$ cat src/rtl/fsm_test_pkg.sv
// Shared definitions for the on-chip FSM vector sequencer: state encoding and vector bit layout.
package fsm_test_pkg;

  typedef enum logic [1:0] {
    ST_IDLE  = 2'd0,
    ST_APPLY = 2'd1,
    ST_CHECK = 2'd2,
    ST_DONE  = 2'd3
  } seq_state_e;

  localparam int VEC_RST = 2;
  localparam int VEC_IN  = 1;
  localparam int VEC_EXP = 0;

endpackage

$ cat src/rtl/fsm_vector_ram.sv
// DEPTH x 3 vector table: one write port with out-of-range drop, one combinational read port.
module fsm_vector_ram #(
  parameter int DEPTH = 13,
  parameter int AW    = 4
) (
  input  logic          clk,
  input  logic          we,
  input  logic [AW-1:0] waddr,
  input  logic [2:0]    wdata,
  input  logic [AW-1:0] raddr,
  output logic [2:0]    rdata
);

  localparam logic [AW:0] DEPTH_L = (AW+1)'(DEPTH);

  logic [2:0] mem_q [DEPTH];

  always_ff @(posedge clk) begin
    if (we && ({1'b0, waddr} < DEPTH_L)) begin
      mem_q[waddr] <= wdata;
    end
  end

  assign rdata = mem_q[raddr];

endmodule

$ cat src/rtl/fsm_vector_sequencer.sv
// Self-test controller: replays {reset,in,expected} vectors into an FSM under test and
// counts mismatches, recording the first failing slot.
module fsm_vector_sequencer
  import fsm_test_pkg::*;
#(
  parameter int DEPTH = 13,
  parameter int AW    = 4,
  parameter int EW    = 8
) (
  input  logic          clk,
  input  logic          reset,
  input  logic          vec_we,
  input  logic [AW-1:0] vec_waddr,
  input  logic [2:0]    vec_wdata,
  input  logic [AW:0]   vec_count,
  input  logic          start,
  output logic          dut_reset,
  output logic          dut_in,
  input  logic          dut_out,
  output logic          busy,
  output logic          done,
  output logic          pass,
  output logic [EW-1:0] err_count,
  output logic          fail_valid,
  output logic [AW-1:0] fail_index
);

  localparam logic [AW:0] DEPTH_L = (AW+1)'(DEPTH);

  seq_state_e    state_q, state_d;
  logic [AW-1:0] idx_q, idx_d;
  logic [AW:0]   len_q, len_d;
  logic          exp_q, exp_d;
  logic          dut_reset_q, dut_reset_d;
  logic          dut_in_q, dut_in_d;
  logic          busy_q, busy_d;
  logic          done_q, done_d;
  logic          pass_q, pass_d;
  logic [EW-1:0] err_q, err_d;
  logic          fail_valid_q, fail_valid_d;
  logic [AW-1:0] fail_index_q, fail_index_d;
  logic [2:0]    rd_vec_s;

  // Table writes are locked out for the whole run so the vectors cannot change underneath it.
  fsm_vector_ram #(
    .DEPTH (DEPTH),
    .AW    (AW)
  ) u_ram (
    .clk   (clk),
    .we    (vec_we && !busy_q),
    .waddr (vec_waddr),
    .wdata (vec_wdata),
    .raddr (idx_q),
    .rdata (rd_vec_s)
  );

  always_comb begin
    state_d      = state_q;
    idx_d        = idx_q;
    len_d        = len_q;
    exp_d        = exp_q;
    dut_reset_d  = dut_reset_q;
    dut_in_d     = dut_in_q;
    busy_d       = busy_q;
    done_d       = 1'b0;
    pass_d       = pass_q;
    err_d        = err_q;
    fail_valid_d = fail_valid_q;
    fail_index_d = fail_index_q;
    case (state_q)
      ST_IDLE: begin
        dut_reset_d = 1'b1;
        dut_in_d    = 1'b0;
        if (start) begin
          len_d        = (vec_count > DEPTH_L) ? DEPTH_L : vec_count;
          err_d        = '0;
          fail_valid_d = 1'b0;
          fail_index_d = '0;
          pass_d       = 1'b0;
          idx_d        = '0;
          if (len_d == '0) begin
            state_d = ST_DONE;
            done_d  = 1'b1;
            pass_d  = 1'b1;
          end else begin
            state_d = ST_APPLY;
            busy_d  = 1'b1;
          end
        end
      end
      ST_APPLY: begin
        dut_reset_d = rd_vec_s[VEC_RST];
        dut_in_d    = rd_vec_s[VEC_IN];
        exp_d       = rd_vec_s[VEC_EXP];
        state_d     = ST_CHECK;
      end
      ST_CHECK: begin
        if (dut_out != exp_q) begin
          if (err_q != '1) begin
            err_d = err_q + EW'(1);
          end
          if (!fail_valid_q) begin
            fail_valid_d = 1'b1;
            fail_index_d = idx_q;
          end
        end
        if ({1'b0, idx_q} == (len_q - (AW+1)'(1))) begin
          state_d     = ST_DONE;
          busy_d      = 1'b0;
          done_d      = 1'b1;
          dut_reset_d = 1'b1;
          dut_in_d    = 1'b0;
          pass_d      = (err_d == '0);
        end else begin
          idx_d   = idx_q + AW'(1);
          state_d = ST_APPLY;
        end
      end
      ST_DONE: begin
        dut_reset_d = 1'b1;
        dut_in_d    = 1'b0;
        state_d     = ST_IDLE;
      end
      default: begin
        state_d = ST_IDLE;
        busy_d  = 1'b0;
      end
    endcase
  end

  always_ff @(posedge clk) begin
    if (reset) begin
      state_q      <= ST_IDLE;
      idx_q        <= '0;
      len_q        <= '0;
      exp_q        <= 1'b0;
      dut_reset_q  <= 1'b1;
      dut_in_q     <= 1'b0;
      busy_q       <= 1'b0;
      done_q       <= 1'b0;
      pass_q       <= 1'b0;
      err_q        <= '0;
      fail_valid_q <= 1'b0;
      fail_index_q <= '0;
    end else begin
      state_q      <= state_d;
      idx_q        <= idx_d;
      len_q        <= len_d;
      exp_q        <= exp_d;
      dut_reset_q  <= dut_reset_d;
      dut_in_q     <= dut_in_d;
      busy_q       <= busy_d;
      done_q       <= done_d;
      pass_q       <= pass_d;
      err_q        <= err_d;
      fail_valid_q <= fail_valid_d;
      fail_index_q <= fail_index_d;
    end
  end

  assign dut_reset  = dut_reset_q;
  assign dut_in     = dut_in_q;
  assign busy       = busy_q;
  assign done       = done_q;
  assign pass       = pass_q;
  assign err_count  = err_q;
  assign fail_valid = fail_valid_q;
  assign fail_index = fail_index_q;

endmodule

$ cat config.mk
export PLATFORM = asap7
export DESIGN_NAME = fsm_vector_sequencer
export DESIGN_NICKNAME = d
export VERILOG_FILES = /design/src/rtl/fsm_test_pkg.sv /design/src/rtl/fsm_vector_ram.sv /design/src/rtl/fsm_vector_sequencer.sv
export SDC_FILE = /design/constraint.sdc
export NUM_CORES = 1
export LEC_CHECK = 0
export ABC_AREA = 1
export BUFFER_PORTS_ARGS = -buffer_cell BUFx2_ASAP7_75t_R
export CELL_PAD_IN_SITES_DETAIL_PLACEMENT = 1
export CELL_PAD_IN_SITES_GLOBAL_PLACEMENT = 1
export CORE_MARGIN = 2
export CORE_UTILIZATION = 43
export CORNER = WC
export DETAILED_ROUTE_END_ITERATION = 10
export PLACE_DENSITY_LB_ADDON = 0.1
export SYNTH_ARGS = -nofsm -noshare
export SYNTH_HDL_FRONTEND = slang
export SYNTH_SLANG_ARGS = --single-unit
$ cat constraint.sdc
# times in ps, capacitances in fF
create_clock -name clk -period 410 [get_ports clk]
set_clock_uncertainty 5 [all_clocks]
set_input_delay 82 -clock clk [delete_from_list [all_inputs] [get_ports clk]]
set_output_delay 82 -clock clk [all_outputs]
set_load 0.5 [all_outputs]
======== After elaboration in Yosys (flattened, before gate mapping) ========
Memory sizes are Yosys's and may differ from the RTL's. A register that Yosys moved wholly into a read port is not among the register bits.
Cells that the tools add are included.
storage, ports and cells
  RAM bits ................................ 39
  input port bits ......................... 17
  output and inout bits ................... 18
  word-level logic and storage cells ...... 82
  register bits after elaboration ......... 30
  memories ................................ 1
memory list
  name         words  bits a word  read ports  clocked after memory_dff  write ports  line                  text
  u_ram.mem_q  13     3            1           1                         1            fsm_vector_ram.sv:16  logic [2:0] mem_q [DEPTH];
operators by class
  order comparisons ....................... 2
  mux-type cells .......................... 37
  reductions and logical operators ........ 15
  add/subtract/negate cells ............... 3
  equality and inequality tests ........... 12
operators with widths
  kind                                                            count
  two-way mux 8 bit                                               4
  two-way mux 4 bit                                               6
  one-hot mux 4 bit (2 select lines)                              2
  one-hot mux 8 bit (2 select lines)                              1
  two-way mux 1 bit                                               13
  inequality test 2 bit (second input constant)                   6
  AND reduction 3 bit                                             3
  adder 8 x 1 -> 8 bit (second input constant)                    1
  zero test 8 bit                                                 1
  inequality test 8 bit (second input constant)                   1
  one-hot mux 1 bit (2 select lines)                              4
  one-hot mux 2 bit (4 select lines)                              1
  AND reduction 4 bit                                             2
  two-way mux 2 bit                                               3
  one-hot mux 1 bit (3 select lines)                              2
  equality test 4 x 5 -> 1 bit                                    1
  greater-than comparator 5 x 4 -> 1 bit (second input constant)  1
  zero test 5 bit                                                 1
  two-way mux 5 bit                                               1
  subtractor 5 x 1 -> 5 bit (second input constant)               1
  adder 4 x 1 -> 4 bit (second input constant)                    1
  equality test 2 bit (second input constant)                     2
  < comparator 4 bit (second input constant)                      1
  AND reduction 2 bit                                             2
  other kinds (7)                                                 8

======== Logic depth before layout (Yosys ltp) ========
Gate-level depths: netlist (run 1).
  depth in word-level cells ............... 7
  gate-level depth with buffers ........... 11
  gate-level depth less buffers ........... 10

======== By module ========
From an unflattened synthesis (run 1), not the netlist that was laid out.
second synthesis, totals
  cell total of the unflattened synthesis .. 475
  area, all modules ....................... 58.510 µm²
modules (own cells, without submodules)
  module                instances  area an instance (µm²)  cells each
  fsm_vector_ram        1          29.524                  230
  fsm_vector_sequencer  1          28.985                  245

======== Worst setup path before layout (run 1) ========
Ideal clock, no wire load.
  kind .................................... reg-to-reg
  from .................................... reg len_q[2]
  to ...................................... reg state_q[1]
  setup slack ............................. 18.0 ps
  required time ........................... 378.1 ps
  period minus slack after synthesis ...... 392.0 ps
  library setup time ...................... 26.9 ps
  stages on the path, launching flop included .. 10
  data arrival time ....................... 360.1 ps
  cells stage by stage .................... DFFHQNx1 INVx1 NOR2x2 NAND2x1 OAI21x1 NOR2x1 NAND2x2 NOR2x2 OA211x2 BUFx6f
on the way
  longest elaborated chain between the ends .. 4
ends and longest elaborated chain
  item                                line                         text
  from (decl)                         fsm_vector_sequencer.sv:32   logic [AW:0] len_q, len_d;
  from (signal assigned)              fsm_vector_sequencer.sv:148  len_q <= len_d;
  subtractor 5 x 1 -> 5 bit           fsm_vector_sequencer.sv:107  if ({1'b0, idx_q} == (len_q - (AW+1)'(1))) begin
  equality test 4 x 5 -> 1 bit        fsm_vector_sequencer.sv:107
  two-way mux 2 bit                   fsm_vector_sequencer.sv:107
  one-hot mux 2 bit (4 select lines)  fsm_vector_sequencer.sv:70   case (state_q)
  to (signal assigned)                fsm_vector_sequencer.sv:146  state_q <= state_d;
  to (decl)                           fsm_vector_sequencer.sv:30   seq_state_e state_q, state_d;
Every way passes these cells.
A chain may end at the register's enable or synchronous reset.

======== Worst setup path in the final report (run 1) ========
  from .................................... reg len_q[2]
  to ...................................... reg idx_q[3]
on the way
  longest elaborated chain between the ends .. 4
ends and longest elaborated chain
  item                                    line                         text
  subtractor 5 x 1 -> 5 bit               fsm_vector_sequencer.sv:107
  equality test 4 x 5 -> 1 bit            fsm_vector_sequencer.sv:107
  inequality test 2 bit (no source line)  n/a
  AND reduction 3 bit (no source line)    n/a
  to (signal assigned)                    fsm_vector_sequencer.sv:147  idx_q <= idx_d;
  to (decl)                               fsm_vector_sequencer.sv:31   logic [AW-1:0] idx_q, idx_d;
Every way passes these cells.

==> results.md, run 1 <==
- Unrepaired setup endpoints after global routing: true
- Required arrival time at the worst endpoint: between 400 and 500 ps
- Final instance area: 63.2 µm²
- Wire length on M3: ~600 µm
- Die outline area: ~240 µm²
- Nets: 524
- Category of the worst setup path launch point: flop
- Placed wire-length estimate: between 800 and 900 µm
- Slew Limit Headroom: about three fifths
- Count leader, synth: AO21x1
- Count of yosys warnings during synthesis: 1
- Share of synthesized flip-flops with an asynchronous set or reset: 0%
- Maximum clock path buffer count: 2
- Logic pwr share: around 22%
- Cells after synthesis: ~460
- Total cell area at the placement stage: 60.9 µm²
- Final setup violation count: 0
- Highest routed metal layer: M5
- Clock root buffer: BUFx4
- Area Overhead vs Synth: 12.3%
- Hold slack: approximately 45 ps
- Worst-path fanout max: 4
- Via-per-instance ratio: 6.51
- Clock latency reported for the late side of the worst-skew pair: 93 ps
- Wire per inst: about 2.0 µm
- Clock-pin slew reported for the worst setup and hold paths after clock tree synthesis: about 35 ps
- Inserted Clock Buffers: 9
- Setup CP Type: reg2reg
- Number of hold-slack violations in the final timing report: 0
- Max-capacitance violation count: 0
- Core outline area: 126 µm²
- Fraction of the cycle the final worst path needs: 99.6%
- Final number of max-transition violations: 0
- Transition at the pin with the smallest max-transition slack: approximately 130 ps
- Share of layout cells above drive strength 1: slightly below 30%
- Peak clock frequency supported by timing: 2.45 GHz
- Final Total Pwr: 0.450 mW
- Sum of routed wire segments on M2: 482 µm
- Min-delay worst type: in2reg
- Die Width: 15.4 µm
- Global-route usage over all layers: 6.04%
- Leading cell types by total area after synthesis: DFFHQNx1 37%, AO21x1 13%, NAND2x1 8.1%
- Post-Synthesis Mean Instance Area: about 0.12 µm²
- Min cycle time layout: about 410 ps
- Critical path capture point type: flop
- Placer's final routability congestion estimate: 0.526
- Number of vias in the routed layout: between 3000 and 4000
- Starting density of the core: 44.8%
- Remaining Overflow, GRT: 0
- Post-DRT Antenna Nets: 0
- Number of different library cells in the post-synthesis netlist: 34
- Total number of placement rows: between 40 and 50
- Wire length of the first global-routing pass: 1.88 mm
- Maximum number of pins on one net before global-route repair: 19
- M4 layer wire length in the routed design: 58 µm
- Footprint of the multi-input gates: 31.1 µm²
- I/O Pins: 35
- Most frequent cells after synthesis: 82 x AO21x1, 72 x DFFHQNx1, 52 x NAND2x1, 48 x NOR2x1, 40 x INVx1
- #FFs+latches synth: 72
- Outcome: finished clean
- Clock tree from TritonCTS: built
- Level count of the clock H-tree: 3
- Maximum vdd drop: 0.00203 V
- P_sw: approximately 0.12 mW
- Proportion of netlist area held by the largest area contributor: a little under two fifths
- Drt total wl: between 1 and 1.5 mm
- Via count of the first global-routing pass: ~3800
- Sw Share: 26.5%
- Sequential cell area: 21.0 µm²
- Diode insertion count for antenna repair: 0
- Port Buf Inserts: 34
- Clock power frac: 27.5%
- Post-Synthesis Cell Area: 56.3 µm²
- Post-synthesis cell type with the largest combined area: DFFHQNx1
- Sequential-to-total area share from yosys stat: 37.3%
- Synthesized net count: around 480
- 1st-iter DRT viols: 80
- DRT Pass-1 Iters: 4
- Leakage: roughly 760 nW
- Internal power: approximately 0.33 mW
- Portion of total power attributed to sequential cells: about half
- Most common flop cell mapped by yosys: DFFHQNx1
- Layout filler cell count: 909
- Overall die height: ~15 µm
- Clock tree sinks: between 70 and 80
- Arrival time of data at the critical path endpoint: 472 ps
- Post-route DRC: 0
- CTS Hold Bufs: 0
- Ratio of total power to cell area: between 7000 and 8000 nW/µm²
## placed cells by master (no fill, tap or decap), drive strengths merged
cell type	n
AO21	82
BUF	73
DFFHQN	72
NAND2	57
NOR2	53
INV	49
AND3	22
OA21	21
AND2	21
AOI21	20
OAI21	15
OR3	9
OA211	4
AOI22	2
NOR3	2
AO32	2
NAND3	2
XOR2	2
XNOR2	2
OR5	1
AOI211	1
## worst paths after layout
check                                       start           endpoint  slack, ps  cells past startpoint
worst min register to register  u_ram.mem_q[3][0]  u_ram.mem_q[3][0]         92                      2
worst max-delay path                     len_q[2]           idx_q[3]          2                      9
worst min-delay path                 vec_wdata[2]  u_ram.mem_q[4][2]         45                      2
worst max register to register           len_q[2]           idx_q[3]          2                      9
## kinds of logic (layout without fill, tap and decap cells)
logic type | count (synthesis) | after routing | synth area share (%)
flip-flops | 72 | 72 | 37.3
AND/OR/NAND/NOR | 167 | 167 | 28.0
AO/OA/AOI/OAI | 147 | 147 | 25.9
buffers and inverters | 71 | 122 | 7.64
XOR/XNOR | 4 | 4 | 1.19
## area by class of cell
class | count | share of cell area, %
tap | 82 | 3.78
timing repair buffer | 57 | 7.04
inverter | 49 | 3.71
sequential | 72 | 33.2
clock buffer | 16 | 3.09
multi-input combinational | 318 | 49.2
## stage by stage
stage	setup slack [ps]	instances	utilization, %	setup TNS, ps
2_1_floorplan	18.0	461	-	0
3_3_place_gp	4.25	575	48.5	0
3_5_place_dp	1.01	575	48.5	0
4_1_cts	0.0247	591	50.1	0
5_1_grt	-15.9	594	50.3	-82.9
6_report	1.60	594	50.3	0
## worst max-delay path, stage by stage, from the launching register on
cell and delay (ps):
DFFHQNx1 114, AOI21x1 37, INVx1 24, NAND3x1 25, AOI22x1 32, NAND2x2 39
INVx2 17, AOI21x1 40, NAND2x1 27, AOI21x1 23
## power groups by stage
stage	registers [mW]	clock network, mW	logic [mW]
floorplan	0.230	0	0.0864
global placement	0.232	0	0.0980
detailed placement	0.232	0	0.0993
CTS	0.226	0.126	0.0999
global route	0.228	0.131	0.105
finish	0.226	0.124	0.0998
## flip-flops by register name, summed over array words and instances, names as in the netlist, named ones only
signal       flops
fail_index       4
err_count        8
exp_q            1
u_ram.mem_q     39
idx_q            4
len_q            4
pass             1
fail_valid       1
done             1
dut_in           1
dut_reset        1
state_q          2
busy             1
## timing repair
action | in CTS | in global routing
setup buffers | 0 | 3
setup endpoints to repair | 0 | 9
gates resized for setup | 0 | 4
## per-layer routing
layer / track usage [%] / vias to the layer above
M5: 1.96 / 0
M3: 12.4 / 116
M1: - / 1599
M6: 0 / 0
M4: 1.92 / 30
M2: 13.0 / 2122
M7: 0 / -
Note: power is estimated with default switching activity, not from simulation.
==> run 2, diff against run 1 <==
Settings changed: ABC_AREA 1 to default.
==> run 2 against run 1 <==
Sequential cell count did not move. Synthesized area fell by 4.5%. Final cell count is 1.9% lower. Worst hold slack got worse by 11 ps. Design area decreased by 2.4%. Worst setup slack improved by 5.4 ps. Synthesized cell count shrank 4.1%. Critical endpoint is now pass. Largest cell class unchanged. Highest routed layer unchanged.
==> results.md, run 2 <==
- Outcome: finished clean
- Level count of the clock H-tree: 3 (unchanged)
- Worst-path fanout max: 3 (-1)
- Die outline area: 230 µm² (-3.4%)
- Highest-count cells in the layout ignoring fill and taps: 71 x DFFHQNx1, 70 x BUFx2, 57 x INVx1, 57 x NAND2x1, 36 x OA21x2
- Diode insertion count for antenna repair: 0 (unchanged)
- Sum of buffers and inverters on the critical path: 0 (-2)
- Number of hold-slack violations in the final timing report: 0 (unchanged)
- Transition at the pin with the smallest max-transition slack: 157 ps (+26.7 ps)
- Area Overhead vs Synth: 14.8%
- Clock power frac: 27.9% (+0.4 points)
- Post-Synthesis Cell Area: 53.7 µm² (-4.5%)
- Core outline area: 120 µm² (-4.3%)
- Hold slack: 33.8 ps (-11.2 ps)
- Remaining Overflow, GRT: 0 (unchanged)
- Critical hold path startpoint: vec_count[4]
- Most common cell after layout, fill and taps aside: DFFHQNx1
- Starting density of the core: 44.7% (-0.11 points)
- Wire per inst: 2.04 µm (+4.3%)
- Number of different library cells in the post-synthesis netlist: 30 (-12%)
- Reg-to-reg slack, setup: 7 ps (+5 ps)
- Total number of placement rows: 40 (-2.4%)
- CP Cell Sequence: OR4x1 > OR4x1 > AND3x2 > AO21x1 > OR5x1 > AOI221x1
- P_sw: 0.114 mW (-4.0%)
- Maximum number of pins on one net before global-route repair: 19 (unchanged)
- Leading cell types by total area after synthesis: DFFHQNx1 39%, NAND2x1 9.3%, OA21x2 6.8%
- Final instance area: 61.7 µm² (-2.4%)
- Via-per-instance ratio: 6.91 (+6.2%)
- Reg-to-Reg Start: err_count[4]
- Logic pwr share: 21.9% (-0.3 points)
- Register with the highest flop count: u_ram.mem_q
- Internal power: 0.327 mW (-0.74%)
- 1st-iter DRT viols: 129 (+61%)
- I/O Pins: 35 (unchanged)
- Flip-flop count of the largest register after layout: 39 (unchanged)
- Nets: 515 (-1.7%)
- DRT Pass-1 Iters: 4 (unchanged)
- Via count of the first global-routing pass: 3863 (+0.89%)
- Final number of max-transition violations: 0 (unchanged)
- Proportion of netlist area held by the largest area contributor: 39.1% (+1.8 points)
- Footprint of the multi-input gates: 27.7 µm² (-11%)
- Count of yosys warnings during synthesis: 1 (unchanged)
- Critical path capture point type: flop
- Maximum vdd drop: 0.00291 V (+44%)
- Sw Share: 25.8% (-0.64 points)
- Clock tree from TritonCTS: built
- Most repeated library cell on the critical path: OR4x1
- Biggest cell delay along the critical path: 85 ps (-28 ps)
- Post-synthesis cell type with the largest combined area: DFFHQNx1
- Leakage: 758 nW (-0.31%)
- Count leader, synth: DFFHQNx1
- Placer's final routability congestion estimate: 0.527 (+0.17%)
- Fin worst setup slack: 6.97 ps (+5.37 ps)
- Total cell area at the placement stage: 59.1 µm² (-3.0%)
- Final setup violation count: 0 (unchanged)
- #FFs+latches synth: 72 (unchanged)
- Port Buf Inserts: 34 (unchanged)
- Clock root buffer: BUFx4
- Setup CP Type: reg2reg
- Placed wire-length estimate: 898 µm (+1.0%)
- Post-route DRC: 0 (unchanged)
- Arrival time of data at the critical path endpoint: 466 ps (-6 ps)
- CTS Hold Bufs: 0 (unchanged)
- Post-Synthesis Mean Instance Area: 0.122 µm² (-0.43%)
- Share of layout cells above drive strength 1: 35.2% (+6.1 points)
- Kind of cell adding the most delay to the critical path: simple AND/OR/NAND/NOR gates
- Drt total wl: 1.19 mm (+2.4%)
- Maximum clock path buffer count: 2 (unchanged)
- Min-delay worst type: in2reg
- Peak clock frequency supported by timing: 2.48 GHz (+1.3%)
- Wire length of the first global-routing pass: 1.88 mm (unchanged)
- Crit Reg-Reg Endpoint: pass
- Min cycle time layout: 403 ps (-5.37 ps)
- Slew Limit Headroom: 51.0% (-8.4 points)
- Share of synthesized flip-flops with an asynchronous set or reset: 0% (unchanged)
- Worst Setup Slack post-DPL: -5.27 ps (-6.28 ps)
- Sequential cell area: 21.0 µm² (about the same)
- Category of the worst setup path launch point: flop
- Ratio of total power to cell area: 7170 nW/µm² (+0.84%)
- Portion of total power attributed to sequential cells: 50.2% (about the same)
- Unrepaired setup endpoints after global routing: true
- Slowest stage cell, crit path: DFFHQNx1
- Layout filler cell count: 871 (-4.2%)
- Most common flop cell mapped by yosys: DFFHQNx1
- Fraction of the cycle the final worst path needs: 98.3% (-1.3 points)
- Inserted Clock Buffers: 9 (unchanged)
- Post-DRT Antenna Nets: 0 (unchanged)
- Number of vias in the routed layout: 4031 (+4.2%)
- Clock latency reported for the late side of the worst-skew pair: 92 ps (about the same)
- Die Width: 15.2 µm (-1.7%)
- Global-route usage over all layers: 6.37% (+0.33 points)
- Cells after synthesis: 442 (-4.1%)
- Path depth of the worst reg2reg path: 6 (-3)
- Hold path cells: 3 (+1)
- Clock tree sinks: 72 (unchanged)
- Sequential-to-total area share from yosys stat: 39.1% (+1.8 points)
- Clock-pin slew reported for the worst setup and hold paths after clock tree synthesis: 34 ps (about the same)
- Max-capacitance violation count: 0 (unchanged)
- Most frequent cells after synthesis: 72 x DFFHQNx1, 59 x INVx1, 57 x NAND2x1, 36 x OA21x2, 30 x BUFx2
- Required arrival time at the worst endpoint: 473 ps (about the same)
- Endpoint of the worst hold-timing path: len_q[1]
- Overall die height: 15.2 µm (-1.7%)
- Synthesized net count: 459 (-4.0%)
-- run 2: logic make-up after synthesis --
| family | count (synthesis) | share of synthesized area (%) |
|---|---|---|
| and+or+nand+nor | 157 | 26.6 |
| AOI/OAI and AO/OA | 117 | 23.7 |
| buffers and inverters | 93 | 9.69 |
| DFF | 72 | 39.1 |
| xor gates and xnor gates | 3 | 0.895 |
-- run 2: power groups by stage --
stage                     Combinational (mW)  Sequential [mW]  Clock (mW)
final                                 0.0967            0.222       0.123
after global routing                   0.102            0.224       0.130
after CTS                             0.0962            0.223       0.125
after detailed placement              0.0956            0.229           0
after global placement                0.0945            0.229           0
after floorplan                       0.0818            0.227           0
-- run 2: what timing repair did --
item / CTS / global route
endpoints found under the setup margin: 5 / 12
pin swaps: 4 / 10
resized for setup: 2 / 4
setup buffers: 1 / 5
-- run 2: per-stage QoR --
| step | total power, mW | setup TNS (ps) | util [%] | instances |
|---|---|---|---|---|
| after floorplan | 0.309 | -215 | - | 442 |
| after global placement | 0.323 | -5.72 | 49.2 | 561 |
| after detailed placement | 0.324 | -24.0 | 49.2 | 561 |
| after CTS | 0.444 | -2.67 | 50.9 | 578 |
| after global routing | 0.456 | -7.05 | 51.3 | 583 |
| final | 0.443 | 0 | 51.3 | 583 |
-- run 2: layout make-up --
type | count | area share [%]
multi-input combinational | 277 | 44.8
sequential | 72 | 34.1
timing repair buffer | 78 | 9.81
inverter | 60 | 4.33
tap | 80 | 3.78
clock buffer | 16 | 3.17
-- run 2: how the worst max path moves through the flow --
stage            startpoint            to  slack [ps]  cells past startpoint
3_5_place_dp        dut_out  err_count[5]          -5                      7
2_1_floorplan  err_count[4]          pass         -52                      7
4_1_cts        err_count[5]          pass          -3                      6
6_report       err_count[4]          pass           7                      6
5_1_grt               exp_q          pass          -7                      6
3_3_place_gp        dut_out  err_count[5]          -3                      7
-- run 2: worst reg2reg max path: stages (launching register included) --
cell and delay (ps):
DFFHQNx1 85, OR4x1 67, OR4x1 64, AND3x2 35, AO21x1 32, OR5x1 64
AOI221x1 26
-- run 2: layer usage --
layer	vias up	global-route usage (%)	wire length, µm	share of wire [%]
M7	-	0	0	0
M6	0	0	0	0
M5	0	2.60	49	4.1
M4	43	1.47	54	4.5
M3	160	12.2	566	48
M2	2213	14.7	518	44
M1	1615	-	-	-
==> run 3, diff against run 2 <==
Settings changed: CORE_MARGIN 2 to 1, GPL_TIMING_DRIVEN from default to 0.
==> run 3 against run 2 <==
Design area is 0.54% higher. Clock power is 9% lower. Final cell count is 1.0% higher. Count of clock-buffer cells in the layout is 1 lower. Power is 2.3% lower. Worst setup slack worse by 38 ps. Register-to-register slack worse by 38 ps. Largest cell class unchanged. Highest routed layer unchanged. Sequential power hardly changed. Sequential share of layout area is 0.21 points lower. Routed wire length is 2.4% lower. Largest power group unchanged. The run now ends with setup timing unresolved. Sequential cell count stayed put. Worst hold slack worse by 15 ps.
==> results.md, run 3 (synthesis results as in run 2) <==
- Outcome: finished with violations
- Violated checks: setup timing
- Area Overhead vs Synth: 15.4%
- Post-route DRC: 0 (unchanged)
- Instance count after placement with tap cells included: 558 (-0.53%)
- Clock root buffer: BUFx4
- Most common cell after layout, fill and taps aside: BUFx2
- Starting density of the core: 43.6% (-1.1 points)
- Min cycle time layout: 441 ps (+38.3 ps)
- Clock power frac: 25.8% (-2.1 points)
- Worst Setup Slack post-DPL: -81.8 ps (-76.6 ps)
- Peak clock frequency supported by timing: 2.27 GHz (-8.7%)
- Final number of max-transition violations: 0 (unchanged)
- Portion of total power attributed to sequential cells: 51.6% (+1.4 points)
- Number of hold-slack violations in the final timing report: 0 (unchanged)
- Ratio of total power to cell area: 6970 nW/µm² (-2.8%)
- Min-delay worst type: in2reg
- Inserted Clock Buffers: 9 (unchanged)
- Maximum vdd drop: 0.00285 V (-1.9%)
- Transition at the pin with the smallest max-transition slack: 104 ps (-52.9 ps)
- Register with the highest flop count: u_ram.mem_q
- Via count of the first global-routing pass: 3837 (-0.67%)
- Clock tree sinks: 72 (unchanged)
- Die Width: 13.2 µm (-13%)
- CTS Hold Bufs: 0 (unchanged)
- Max-capacitance violation count: 0 (unchanged)
- DRT Pass-1 Iters: 4 (unchanged)
- Overall die height: 13.2 µm (-13%)
- Wire length of the first global-routing pass: 1.87 mm (-0.90%)
- Leakage: 759 nW (+0.20%)
- Required arrival time at the worst endpoint: 474 ps (about the same)
- Fin worst setup slack: -31.3 ps (-38.3 ps)
- Maximum clock path buffer count: 2 (unchanged)
- Sw Share: 26.7% (+0.83 points)
- Via-per-instance ratio: 6.79 (-1.8%)
- Slew Limit Headroom: 67.5% (+17 points)
- Setup CP Type: reg2reg
- Nets: 519 (+0.78%)
- Internal power: 0.316 mW (-3.4%)
- Unrepaired setup endpoints after global routing: true
- Number of vias in the routed layout: 4000 (-0.77%)
- Footprint of the multi-input gates: 27.9 µm² (+1.1%)
- Clock-pin slew reported for the worst setup and hold paths after clock tree synthesis: 37 ps (+3 ps)
- Clock tree from TritonCTS: built
- Placer's final routability congestion estimate: 0.520 (-1.4%)
- Clock latency reported for the late side of the worst-skew pair: 93 ps (about the same)
- Drt total wl: 1.16 mm (-2.4%)
- Port Buf Inserts: 34 (unchanged)
- Total number of placement rows: 41 (+2.5%)
- Category of the worst setup path launch point: flop
- Arrival time of data at the critical path endpoint: 505 ps (+39 ps)
- Wire per inst: 1.97 µm (-3.4%)
- Logic pwr share: 22.6% (+0.7 points)
- Share of layout cells above drive strength 1: 36.9% (+1.7 points)
- Reg-to-reg slack, setup: -31 ps (-38 ps)
- Remaining Overflow, GRT: 0 (unchanged)
- Diode insertion count for antenna repair: 0 (unchanged)
- Final setup violation count: 15 (+15)
- Worst-path fanout max: 4 (+1)
- Maximum number of pins on one net before global-route repair: 12 (-7)
- Sequential cell area: 21.0 µm² (about the same)
- I/O Pins: 35 (unchanged)
- Die outline area: 174 µm² (-25%)
- Critical path capture point type: flop
- Core outline area: 123 µm² (+2.5%)
- Highest-count cells in the layout ignoring fill and taps: 75 x BUFx2, 72 x DFFHQNx1, 56 x NAND2x1, 55 x INVx1, 36 x OA21x2
- Global-route usage over all layers: 8.39% (+2.0 points)
- Fraction of the cycle the final worst path needs: 108% (+9.3 points)
- P_sw: 0.115 mW (+0.85%)
- Flip-flop count of the largest register after layout: 39 (unchanged)
- Placed wire-length estimate: 849 µm (-5.5%)
- Hold slack: 19.0 ps (-14.8 ps)
- Level count of the clock H-tree: 3 (unchanged)
- 1st-iter DRT viols: 94 (-27%)
- Setup TNS: -171 ps (-171 ps)
- Layout filler cell count: 877 (+0.69%)
- Post-DRT Antenna Nets: 0 (unchanged)
- Post-route insts no fill: 589 (+1.0%)
run 3: changes by cell type in the layout (fill, tap and decap cells not counted), sizes merged:
cell | before | now
BUF | 94 | 97
INV | 60 | 61
run 3: worst max-delay path, cell delays in order (launching register included):
cell	delay (ps)
DFFHQNx1	101
OR4x1	67
OR4x1	71
AND3x4	44
AO21x1	31
OR5x1	69
AOI221x1	27
run 3: path summary, 6_finish.rpt:
check,from,endpoint,depth (start not counted)
setup / recovery,err_count[2],pass,6
setup reg to reg,err_count[2],pass,6
hold reg to reg,fail_valid,fail_valid,1
hold / removal,vec_wdata[2],u_ram.mem_q[7][2],2
run 3: power by group through the flow:
| stage | combinational [mW] | sequential [mW] | clock, mW |
|---|---|---|---|
| after global placement | 0.0937 | 0.230 | 0 |
| after floorplan | 0.0818 | 0.227 | 0 |
| after global routing | 0.103 | 0.225 | 0.120 |
| after CTS | 0.0968 | 0.223 | 0.114 |
| final | 0.0977 | 0.223 | 0.112 |
| after detailed placement | 0.0945 | 0.230 | 0 |
run 3: area by class of cell:
type                       instances  share of cell area [%]
buffer                            27                    3.53
clock buffer                      15                    2.68
clock inverter                     1                   0.118
inverter                          60                    4.35
multi-input combinational        277                    45.1
sequential                        72                    33.9
tap                               82                    3.86
timing repair buffer              55                    6.54
run 3: what timing repair did:
item,4_1_cts,5_1_grt
endpoints found under the setup margin,19,21
setup buffers,14,6
gates cloned,1,0
gates resized for setup,11,8
pin swaps,10,12
run 3: per-layer routing:
metal,wire length [µm],global-route usage [%],up-vias
M7,0,0,-
M6,0,0,0
M5,28,2.86,0
M4,74,2.01,36
M3,524,15.5,179
M2,531,20.9,2163
M1,-,-,1622
run 3: per-stage QoR:
| stage | instance area (µm²) | utilization, % | power [mW] |
|---|---|---|---|
| floorplan | 53.8 | - | 0.309 |
| global placement | 58.7 | 47.7 | 0.323 |
| detailed placement | 58.7 | 47.7 | 0.324 |
| CTS | 61.6 | 50.0 | 0.434 |
| global route | 62.0 | 50.4 | 0.448 |
| finish | 62.0 | 50.4 | 0.432 |
